==> src/rtl/wb_walk_initiator.sv <==
// ---------------------------------------------------------------------------
// wb_walk_initiator
//
// Wishbone pipelined-mode master for the LED-walker slave. A start request
// launches a walk with a single write of START_DATA, then the slave is polled
// with reads spaced POLL_INTERVAL idle cycles apart until it reports an idle
// walker state (read data bits [3:0] == 0). Completion, the number of
// non-idle polls and a sticky timeout flag are reported to local logic.
//
// Parameters:
//   POLL_INTERVAL  idle cycles (o_cyc low) between transactions, >= 1
//   TIMEOUT        cycles from strobe assertion to ack before abort, >= 2
//   START_DATA     write data for the launching write
//
// Ports:
//   i_clk, i_reset           clock, synchronous active-high reset
//   i_request                start pulse, honoured only while idle
//   o_busy                   sequence in progress (through the done cycle)
//   o_done                   one-cycle end-of-sequence pulse
//   o_err                    sticky timeout flag, cleared by the next start
//   o_polls                  non-idle poll reads in the last sequence (sat.)
//   o_cyc, o_stb, o_we       Wishbone master control
//   o_addr, o_data           Wishbone address (always 0) and write data
//   i_stall, i_ack, i_data   Wishbone slave responses
// ---------------------------------------------------------------------------
module wb_walk_initiator #(
    parameter int unsigned POLL_INTERVAL = 16,
    parameter int unsigned TIMEOUT       = 1023,
    parameter logic [31:0] START_DATA    = 32'h0000_0001
) (
    input  logic        i_clk,
    input  logic        i_reset,
    input  logic        i_request,
    output logic        o_busy,
    output logic        o_done,
    output logic        o_err,
    output logic [15:0] o_polls,
    output logic        o_cyc,
    output logic        o_stb,
    output logic        o_we,
    output logic        o_addr,
    output logic [31:0] o_data,
    input  logic        i_stall,
    input  logic        i_ack,
    input  logic [31:0] i_data
);

    typedef enum logic [2:0] {
        S_IDLE,
        S_WR_REQ,
        S_WR_WAIT,
        S_GAP,
        S_RD_REQ,
        S_RD_WAIT,
        S_DONE
    } state_t;

    // The timeout counter never has to hold more than TIMEOUT-1, and the
    // gap counter never more than POLL_INTERVAL-1.
    localparam int TMO_W = $clog2(TIMEOUT + 1);
    localparam int GAP_W = (POLL_INTERVAL > 1) ? $clog2(POLL_INTERVAL) : 1;
    localparam logic [TMO_W-1:0] TMO_LAST = TMO_W'(TIMEOUT - 1);
    localparam logic [GAP_W-1:0] GAP_LAST = GAP_W'(POLL_INTERVAL - 1);

    state_t             state_q, state_d;
    logic [TMO_W-1:0]   tmo_q, tmo_d;
    logic [GAP_W-1:0]   gap_q, gap_d;
    logic [15:0]        polls_q, polls_d;
    logic               err_q, err_d;
    logic               cyc_q, cyc_d;
    logic               stb_q, stb_d;
    logic               we_q, we_d;
    logic [31:0]        data_q, data_d;
    logic               done_q, done_d;
    logic               busy_q, busy_d;

    logic in_req;
    logic in_wait;
    logic is_read;
    logic complete;
    logic tmo_hit;

    // Only the walker state nibble of the read data carries information.
    logic unused_data_bits;
    assign unused_data_bits = ^i_data[31:4];

    assign in_req   = (state_q == S_WR_REQ) || (state_q == S_RD_REQ);
    assign in_wait  = (state_q == S_WR_WAIT) || (state_q == S_RD_WAIT);
    assign is_read  = (state_q == S_RD_REQ) || (state_q == S_RD_WAIT);
    // An ack only counts once the strobe has been accepted, which may be in
    // the very cycle the strobe is taken.
    assign complete = i_ack && (in_wait || (in_req && !i_stall));
    // Counter holds the number of bus cycles already spent, so the last
    // permitted cycle of a transaction is the one where it equals TIMEOUT-1.
    assign tmo_hit  = (in_req || in_wait) && (tmo_q == TMO_LAST);

    // State register: all flops, including the registered bus outputs.
    always_ff @(posedge i_clk) begin
        if (i_reset) begin
            state_q <= S_IDLE;
            tmo_q   <= '0;
            gap_q   <= '0;
            polls_q <= '0;
            err_q   <= 1'b0;
            cyc_q   <= 1'b0;
            stb_q   <= 1'b0;
            we_q    <= 1'b0;
            data_q  <= '0;
            done_q  <= 1'b0;
            busy_q  <= 1'b0;
        end else begin
            state_q <= state_d;
            tmo_q   <= tmo_d;
            gap_q   <= gap_d;
            polls_q <= polls_d;
            err_q   <= err_d;
            cyc_q   <= cyc_d;
            stb_q   <= stb_d;
            we_q    <= we_d;
            data_q  <= data_d;
            done_q  <= done_d;
            busy_q  <= busy_d;
        end
    end

    // Next-state logic. An ack that coincides with the timeout cycle wins,
    // so completion is tested before the abort.
    always_comb begin
        state_d = state_q;
        tmo_d   = '0;
        gap_d   = '0;
        polls_d = polls_q;
        err_d   = err_q;

        case (state_q)
            S_IDLE: begin
                if (i_request) begin
                    state_d = S_WR_REQ;
                    polls_d = '0;
                    err_d   = 1'b0;
                end
            end

            S_WR_REQ, S_WR_WAIT, S_RD_REQ, S_RD_WAIT: begin
                tmo_d = tmo_q + TMO_W'(1);
                if (complete) begin
                    tmo_d = '0;
                    if (!is_read) begin
                        state_d = S_GAP;
                    end else if (i_data[3:0] == 4'h0) begin
                        state_d = S_DONE;
                    end else begin
                        state_d = S_GAP;
                        if (polls_q != 16'hFFFF) begin
                            polls_d = polls_q + 16'd1;
                        end
                    end
                end else if (tmo_hit) begin
                    tmo_d   = '0;
                    state_d = S_DONE;
                    err_d   = 1'b1;
                end else if (in_req && !i_stall) begin
                    state_d = (state_q == S_WR_REQ) ? S_WR_WAIT : S_RD_WAIT;
                end
            end

            S_GAP: begin
                if (gap_q == GAP_LAST) begin
                    state_d = S_RD_REQ;
                end else begin
                    gap_d = gap_q + GAP_W'(1);
                end
            end

            S_DONE: begin
                state_d = S_IDLE;
            end

            default: begin
                state_d = S_IDLE;
            end
        endcase
    end

    // Output decode from the upcoming state, so every output is a flop that
    // changes on the same edge as the state it belongs to.
    always_comb begin
        cyc_d  = (state_d == S_WR_REQ) || (state_d == S_WR_WAIT) ||
                 (state_d == S_RD_REQ) || (state_d == S_RD_WAIT);
        stb_d  = (state_d == S_WR_REQ) || (state_d == S_RD_REQ);
        we_d   = (state_d == S_WR_REQ) || (state_d == S_WR_WAIT);
        data_d = we_d ? START_DATA : 32'h0;
        done_d = (state_d == S_DONE);
        busy_d = (state_d != S_IDLE);
    end

    assign o_busy  = busy_q;
    assign o_done  = done_q;
    assign o_err   = err_q;
    assign o_polls = polls_q;
    assign o_cyc   = cyc_q;
    assign o_stb   = stb_q;
    assign o_we    = we_q;
    assign o_addr  = 1'b0;
    assign o_data  = data_q;

endmodule

==> config.mk <==
export PLATFORM = ihp-sg13g2
export DESIGN_NAME = wb_walk_initiator
export DESIGN_NICKNAME = d
export VERILOG_FILES = /design/src/rtl/wb_walk_initiator.sv
export SDC_FILE = /design/constraint.sdc
export NUM_CORES = 1
export LEC_CHECK = 0
export ABC_CLOCK_PERIOD_IN_PS = 1600
export BUFFER_PORTS_ARGS = -buffer_cell sg13g2_buf_2
export CORE_AREA = 20 20 153 90
export CTS_CLUSTER_DIAMETER = 100
export DETAILED_ROUTE_END_ITERATION = 8
export DIE_AREA = 0 0 173 110
export PLACE_DENSITY = 0.77
export SYNTH_ARGS = -nofsm -noshare
export SYNTH_HDL_FRONTEND = slang
export SYNTH_SLANG_ARGS = --single-unit
==> constraint.sdc <==
create_clock -name i_clk -period 1.6 [get_ports i_clk]
set_clock_uncertainty 0.15 [all_clocks]
set_input_delay 0.24 -clock i_clk [delete_from_list [all_inputs] [get_ports i_clk]]
set_output_delay 0.24 -clock i_clk [all_outputs]
set_load 0.01 [all_outputs]
==> metrics.txt, run 1 <==
status complete, no violations; most frequent cells in the layout tiehi (39), dfrbpq_1 (37), nor2_1 (35), buf_2 (35), buf_1 (35); CP endpoint o_we$_SDFF_PP0_; worst r2r src state_q[0]$_SDFF_PP0_; max cap viols 0; ant diodes 0; Final Cycle Share 0.959; Simple-Gate Fraction of Synth Area 0.261; Core ar. 0.00851 mm²; # Taps 0; initial DRC count 89; DP Worst Slack -8.08 ps; Fmax 652 MHz; Top FF cell, synth dfrbpq_1; Pre-antenna DRT Iters 4; cts hold-fix bufs 0; Area contributors post-synth dfrbpq_1 (48%), nor2_1 (6.8%), buf_1 (6.6%); post-synthesis sequential area ratio 0.480; CTS tree built; clock buffer depth 2; nets 424; Final setup viols 0; ANT nets after route 0; syn avg cell area 14.7 µm²; root buf cell buf_4; HP Class primary input to flop; I/O Buffers 31; commonest non-fill, non-tap cell in the layout tiehi; area leader, netlist dfrbpq_1; synth unique cells 29; yosys warns 1; largest family of logic cells by synthesized area simple AND/OR/NAND/NOR gates; final hold vios 0; Seq. cell area 0.00191 mm²; WL final 7.72 mm; CP Max Fanout 6; cell count after synthesis 271; multi-input combinational cell area 0.00174 mm²; Peak supply drop 0.00950 V; Setup CP Type flop to flop; share of cells above drive strength 1 0.150; critical path launch point state_q[0]$_SDFF_PP0_; CTS sink cnt 39; final worst slack 65.2 ps; Boundary Pins 92; Slew HR 0.903; Area growth, synth to finish 26.6%; Avg Vias per Cell 5.20; GR Overflow Total 0; global-route wire length before repair 12.1 mm; initial core utilization 0.467; RSZ-0062 raised after global routing no; WL/cell 20.0 µm; Startpoint Class flop; Compound-Gate Fraction of Synth Area 0.117; # fillers 475; Cell Pwr Density 437 mW/mm²; Die Y 110 µm; vias in the first global route 2004; RD Place Congestion 0.568; hpwl dp 6.31 mm; area fraction of the dominant cell type after synthesis 0.480; antenna violations before repair 0; CP Capture Type flop; H-tree levels 3; die width 173 µm; cell area after synthesis 0.00398 mm²; max-fanout violation count 0; DR vias 2008; multiplexer area fraction after synthesis 0.00456; Slew @ Worst Pin 242 ps; worst r2r path cells 10; max-slew violations 0; largest net degree at the start of global routing 9; Die ar. 0.0190 mm²; reg2reg end o_we$_SDFF_PP0_; TritonCTS Buffers 9; reg-to-reg slack, setup 70 ps; worst-skew pair later-pin latency 220 ps; Seq cells post-synth 39; Post-Layout Cell Count 386; drc violations 0; Tot GR Track Use 0.0556; XOR/XNOR Fraction of Synth Area 0.0474; placed cells 371; Reg clk slew, reported paths 40 ps; P_leak 238 nW; Worst Path Required 1560 ps; Row Count 17; Data arrival, critical path 1490 ps; total power 0.00220 W; min cycle time layout 1530 ps
-- layout make-up --
class	count	area share
Inverter	9	0.0101
Sequential cell	39	0.380
Multi-Input combinational cell	182	0.345
Clock buffer	9	0.0259
Timing Repair Buffer	75	0.135
Tie cell	71	0.102
Clock inverter	1	0.00108
-- cells in the mapped netlist (all sizes together) (4+ instances only) --
master  count
buf        39
dfrbpq     39
nor2       37
o21ai      24
nand2      19
a21oi      16
nand3      10
nand4      10
inv         9
nand2b      9
nor2b       9
xnor2       9
and2        8
or2         6
and3        5
xor2        4
-- layer usage --
| layer | vias up | track usage | routed length, µm |
|---|---|---|---|
| Metal5 | - | 0 | 0 |
| Metal4 | 0 | 0 | 251 |
| Metal3 | 56 | 0.0897 | 3490 |
| Metal2 | 880 | 0.139 | 3980 |
| Metal1 | 1072 | - | - |
-- critical path: stages (launching register included) --
cell and delay, ps:
dfrbpq_2 210, buf_8 90, nor2_2 60, o21ai_1 90, buf_1 80, a21o_1 130, and2_1 80, a221oi_1 130
buf_2 150, xor2_1 120, and3_1 130
-- per-stage QoR --
| stage | util | hold slack [ps] | TNS [ps] | cell area [µm²] |
|---|---|---|---|---|
| after floorplan | - | 118 | 0 | 4490 |
| after global placement | 0.567 | 129 | 0 | 4830 |
| after detailed placement | 0.567 | 135 | -8.08 | 4830 |
| after CTS | 0.585 | 9.12 | 0 | 4980 |
| after global routing | 0.591 | 15.5 | 0 | 5030 |
| final | 0.591 | 23.2 | 0 | 5030 |
-- power breakdown --
part	internal [W]	switching [W]
combinational	0.000167	0.000210
clock	0.000208	0.000210
sequential	0.00138	0.0000202
total	0.00176	0.000440
-- cells by family after synthesis --
kind of cell	after synthesis
AO/OA/AOI/OAI	48
XOR/XNOR	13
other	2
multiplexers	1
AND/OR/NAND/NOR	120
buffers and inverters	48
flip-flops	39
-- registers in the layout, summed over array words and instances, names as in the netlist --
register,cells
o_err,1
o_done,1
tmo_q,10
gap_q,4
o_cyc,1
o_stb,1
o_busy,1
state_q,3
o_polls,16
o_we,1
-- how the worst min path moves through the flow --
stage / start / to / slack, ps / cells past startpoint
floorplan: gap_q[3]$_SDFF_PP0_ / gap_q[3]$_SDFF_PP0_ / 120 / 2
detailed placement: o_err$_SDFFE_PP0P_ / o_err$_SDFFE_PP0P_ / 130 / 2
global route: i_reset / o_polls[11]$_SDFFE_PP0P_ / 20 / 2
global placement: gap_q[3]$_SDFF_PP0_ / gap_q[3]$_SDFF_PP0_ / 130 / 2
CTS: i_reset / o_polls[11]$_SDFFE_PP0P_ / 9 / 2
finish: i_reset / o_polls[11]$_SDFFE_PP0P_ / 20 / 2
-- timing repair --
| item | CTS | global route |
|---|---|---|
| pin swaps | 1 | 7 |
| endpoints found under the setup margin | 1 | 18 |
| setup buffers | 2 | 3 |
| gates resized for setup | 0 | 8 |
Power figures use the tool's default switching activity.
==> run 2: changes to the inputs <==
==> constraint.sdc (replaced) <==
create_clock -name i_clk -period 1.6 [get_ports i_clk]
set_clock_uncertainty 0.15 [all_clocks]
set_input_delay 0 -clock i_clk [delete_from_list [all_inputs] [get_ports i_clk]]
set_output_delay 0 -clock i_clk [all_outputs]
set_load 0.01 [all_outputs]
==> metrics.txt, run 2 (synthesis gave the netlist of run 1 again) <==
Final Cycle Share 0.961; DR vias 1950; ANT nets after route 0; Tot GR Track Use 0.0538; Die ar. 0.0190 mm²; Metal4 GRT Util 0; Worst Path Required 1560 ps; RD Place Congestion 0.568; ant diodes 0; slowest CP cell a22oi_1; commonest non-fill, non-tap cell in the layout tiehi; TritonCTS Buffers 9; HP Class primary input to flop; reg2reg end o_we$_SDFF_PP0_; total power 0.00216 W; WL final 7.47 mm; grt Metal2 use 0.140; Boundary Pins 92; Row Count 17; Net Sw Power 0.000427 W; hpwl dp 5.99 mm; GR Overflow Total 0; CP Capture Type flop; CP peak stage delay 230 ps; # Taps 0; max-fanout violation count 0; drc violations 0; Die Y 110 µm; nets 411; largest net degree at the start of global routing 9; CTS tree built; Data arrival, critical path 1490 ps; status complete, no violations; Combinational Power Share 0.156; WL/cell 20.0 µm; family with the most delay on the worst path compound AO/OA/AOI/OAI gates; Slew HR 0.899; min cycle time layout 1540 ps; worst r2r src state_q[0]$_SDFF_PP0_; die width 173 µm; CP Max Fanout 5; antenna violations before repair 0; crit-path cells buf_2, nor2_2, o21ai_1, buf_1, a21o_1, nand2_1, a22oi_1, xor2_1, and3_1; I/O Buffers 31; most frequent cells in the layout tiehi (39), nor2_1 (35), dfrbpq_1 (35), buf_2 (35), tielo (32); Reg clk slew, reported paths 50 ps; Pre-antenna DRT Iters 4; clock buffer depth 2; P_int 0.00173 W; initial DRC count 65; Finished Cell Area 0.00490 mm²; CTS sink cnt 39; max FFs per register 16; Area growth, synth to finish 23.3%; initial core utilization 0.467; Cell Pwr Density 441 mW/mm²; Peak supply drop 0.00421 V; Avg Vias per Cell 5.23; share of cells above drive strength 1 0.155; Clk pwr share 0.195; switching share of total power 0.198; Final setup viols 0; worst r2r path cells 9; max cap viols 0; Metal3 usage 0.0830; Seq pwr share 0.649; Fmax 651 MHz; Setup CP Type flop to flop; DP Worst Slack 28.6 ps; RSZ-0062 raised after global routing yes; Bufs and invs on worst path 2; P_leak 246 nW; global-route wire length before repair 11.8 mm; max-slew violations 0; H-tree levels 3; Startpoint Class flop; Area after DPL 0.00470 mm²; final worst slack 63.1 ps; final hold vios 0; HP Start i_request; Core ar. 0.00851 mm²; Cells on Worst Hold Path 5; TNS Setup 0 ps; worst-skew pair later-pin latency 230 ps; Slew @ Worst Pin 254 ps; GRT busiest layer Metal2; root buf cell buf_4; reg-to-reg slack, setup 60 ps; vias in the first global route 1933; WHS Endpoint o_polls[15]$_SDFFE_PP0P_
## run 2: changes by cell type in the layout (fill, tap and decap cells not counted), sizes merged
cell | previous run | this run
buf | 84 | 70
dlygate4sd3 | 0 | 1
## run 2: power by group through the flow
stage               clock network (W)  registers [W]  logic [W]
finish                       0.000420        0.00140   0.000337
global route                 0.000469        0.00140   0.000369
CTS                          0.000434        0.00140   0.000318
detailed placement                  0        0.00142   0.000315
global placement                    0        0.00141   0.000304
floorplan                           0        0.00142   0.000227
## run 2: timing repair
action	in CTS	in global routing
setup buffers	0	3
endpoints found under the setup margin	1	21
pin swaps	0	8
hold endpoints to repair	16	0
gates resized for setup	1	11
hold buffers	1	0
## run 2: tightest hold or removal path, cell delays in order
cell and delay [ps]:
buf_2 60, nand2_1 50, nor3_1 50, or2_1 130, a21oi_1 50
## run 2: stage by stage
stage,hold slack [ps],std cells,utilization
global route,33.6,373,0.576
detailed placement,18.8,359,0.552
CTS,22.6,370,0.570
global placement,9.46,359,0.552
finish,31.5,373,0.576
floorplan,-10.6,340,-
## run 2: cell type report
cell class                 count  area [µm²]
clock buffer                   9         131
multi-input combinational    182        1740
fill                         468        3610
sequential                    39        1920
timing repair buffer          62         539
tie                           71         515
clock inverter                 1        5.44
inverter                       9        50.8
## run 2: how the worst max path moves through the flow
stage / from / end / slack [ps] / depth (start not counted)
final: state_q[0]$_SDFF_PP0_ / o_we$_SDFF_PP0_ / 60 / 9
after global routing: tmo_q[7]$_SDFF_PP0_ / o_done$_SDFF_PP0_ / -10 / 8
after CTS: state_q[0]$_SDFF_PP0_ / o_polls[9]$_SDFFE_PP0P_ / 8 / 8
after detailed placement: state_q[0]$_SDFF_PP0_ / o_polls[9]$_SDFFE_PP0P_ / 30 / 8
after global placement: state_q[0]$_SDFF_PP0_ / o_polls[14]$_SDFFE_PP0P_ / 40 / 8
after floorplan: tmo_q[5]$_SDFF_PP0_ / o_we$_SDFF_PP0_ / 20 / 7
## run 2: metal layers
layer	vias to the layer above	wire length (µm)
Metal2	866	3870
Metal1	1046	-
Metal4	0	186
Metal3	38	3410
Metal5	-	0
==> run 3: changes to the inputs <==
Settings changed: ABC_CLOCK_PERIOD_IN_PS 1600 to 1700, CORE_AREA 20 20 153 90 to 20 20 146 87, DIE_AREA 0 0 173 110 to 0 0 166 107, PLACE_DENSITY 0.77 to 0.81.
Clock period 1.6 ns to 1.7 ns, I/O delays scaled along.
==> metrics.txt, run 3 (synthesis gave the netlist of run 1 again) <==
Die ar. 0.0178 mm²; CTS sink cnt 39; DR vias 1902; GR Overflow Total 0; worst r2r path cells 9; ant diodes 0; Reg clk slew, reported paths 40 ps; Worst Path Required 1650 ps; Final setup viols 0; max FFs per register 16; I/O Buffers 31; clock buffer depth 2; vias in the first global route 1987; ANT nets after route 0; max-slew violations 0; antenna violations before repair 0; total power 0.00203 W; initial DRC count 99; reg-to-reg slack, setup 60 ps; Boundary Pins 92; worst-skew pair later-pin latency 230 ps; global-route wire length before repair 12.2 mm; WL final 7.90 mm; CP most frequent cell o21ai_1; root buf cell buf_4; Slew HR 0.887; drc violations 0; WL/cell 21.0 µm; Area growth, synth to finish 23.4%; HP Class primary input to flop; # Taps 0; nets 414; die width 166 µm; Finished Cell Area 0.00491 mm²; Data arrival, critical path 1580 ps; Peak supply drop 0.00615 V; CTS tree built; Pre-antenna DRT Iters 4; crit-path cells nand4_1, nor4_1, buf_2, nand3_1, and3_1, nor2_2, buf_4, o21ai_1, o21ai_1; hpwl dp 6.56 mm; slowest CP cell dfrbpq_1; RD Place Congestion 0.558; Tot GR Track Use 0.0614; initial core utilization 0.492; final hold vios 0; most frequent cells in the layout dfrbpq_1 (39), tiehi (39), nor2_1 (35); Final Cycle Share 0.963; Post-Layout Cell Count 376; Cell Pwr Density 414 mW/mm²; CP Capture Type flop; Area after DPL 0.00473 mm²; Setup CP Type flop to flop; Fmax 611 MHz; TritonCTS Buffers 9; CP Max Fanout 8; Startpoint Class flop; P_leak 218 nW; max cap viols 0; Avg Vias per Cell 5.06; max-fanout violation count 0; CP peak stage delay 220 ps; Row Count 17; placed cells 364; Cells on Worst Hold Path 5; status complete, no violations; largest net degree at the start of global routing 9; Slew @ Worst Pin 283 ps; min cycle time layout 1640 ps; H-tree levels 3; Die Y 107 µm; share of cells above drive strength 1 0.136; Core ar. 0.00808 mm²
run 3: timing repair:
item / in CTS / in global routing
setup buffers: 0 / 1
gates resized for setup: 0 / 5
hold buffers: 1 / 0
hold endpoints to repair: 16 / 0
endpoints found under the setup margin: 0 / 17
run 3: metal layers:
metal | vias up | GRT usage | wire, µm
Metal4 | 0 | 0 | 89
Metal1 | 1051 | - | -
Metal5 | - | 0 | 0
Metal2 | 831 | 0.133 | 3650
Metal3 | 20 | 0.115 | 4170
run 3: area by class of cell:
cell class | instances | area [µm²]
repair buffers | 65 | 566
flip-flops and latches | 39 | 1910
clock buffers | 9 | 131
tie cells | 71 | 515
fillers | 436 | 3180
clock inverters | 1 | 5.44
multi-input cells | 182 | 1730
inverters | 9 | 50.8
run 3: worst paths after layout:
check / endpoint / from
hold / removal: o_polls[15]$_SDFFE_PP0P_ / i_request
setup reg to reg: o_polls[8]$_SDFFE_PP0P_ / o_polls[6]$_SDFFE_PP0P_
hold reg to reg: o_err$_SDFFE_PP0P_ / o_err$_SDFFE_PP0P_
setup / recovery: o_polls[8]$_SDFFE_PP0P_ / o_polls[6]$_SDFFE_PP0P_
run 3: metrics by stage:
stage | TNS (ps) | setup slack [ps] | hold slack (ps) | utilization
finish | 0 | 62.5 | 35.7 | 0.607
global route | -42.7 | -16.6 | 55.5 | 0.607
CTS | 0 | 40.8 | 18.3 | 0.604
detailed placement | 0 | 66.6 | 80.6 | 0.585
global placement | 0 | 78.3 | 80.8 | 0.585
floorplan | 0 | 91.9 | -10.6 | -
run 3: critical path, delay by kind of cell (launching register included):
kind | cells | cell delay [ps]
AOI/OAI and AO/OA | 2 | 120
buffers and inverters | 2 | 300
DFF | 1 | 220
and+or+nand+nor | 5 | 710
run 3: where the power goes:
group	switching, W	total [W]	internal [W]
Sequential	0.0000177	0.00132	0.00130
Combinational	0.000190	0.000318	0.000128
Clock	0.000199	0.000395	0.000195
Total	0.000407	0.00203	0.00162
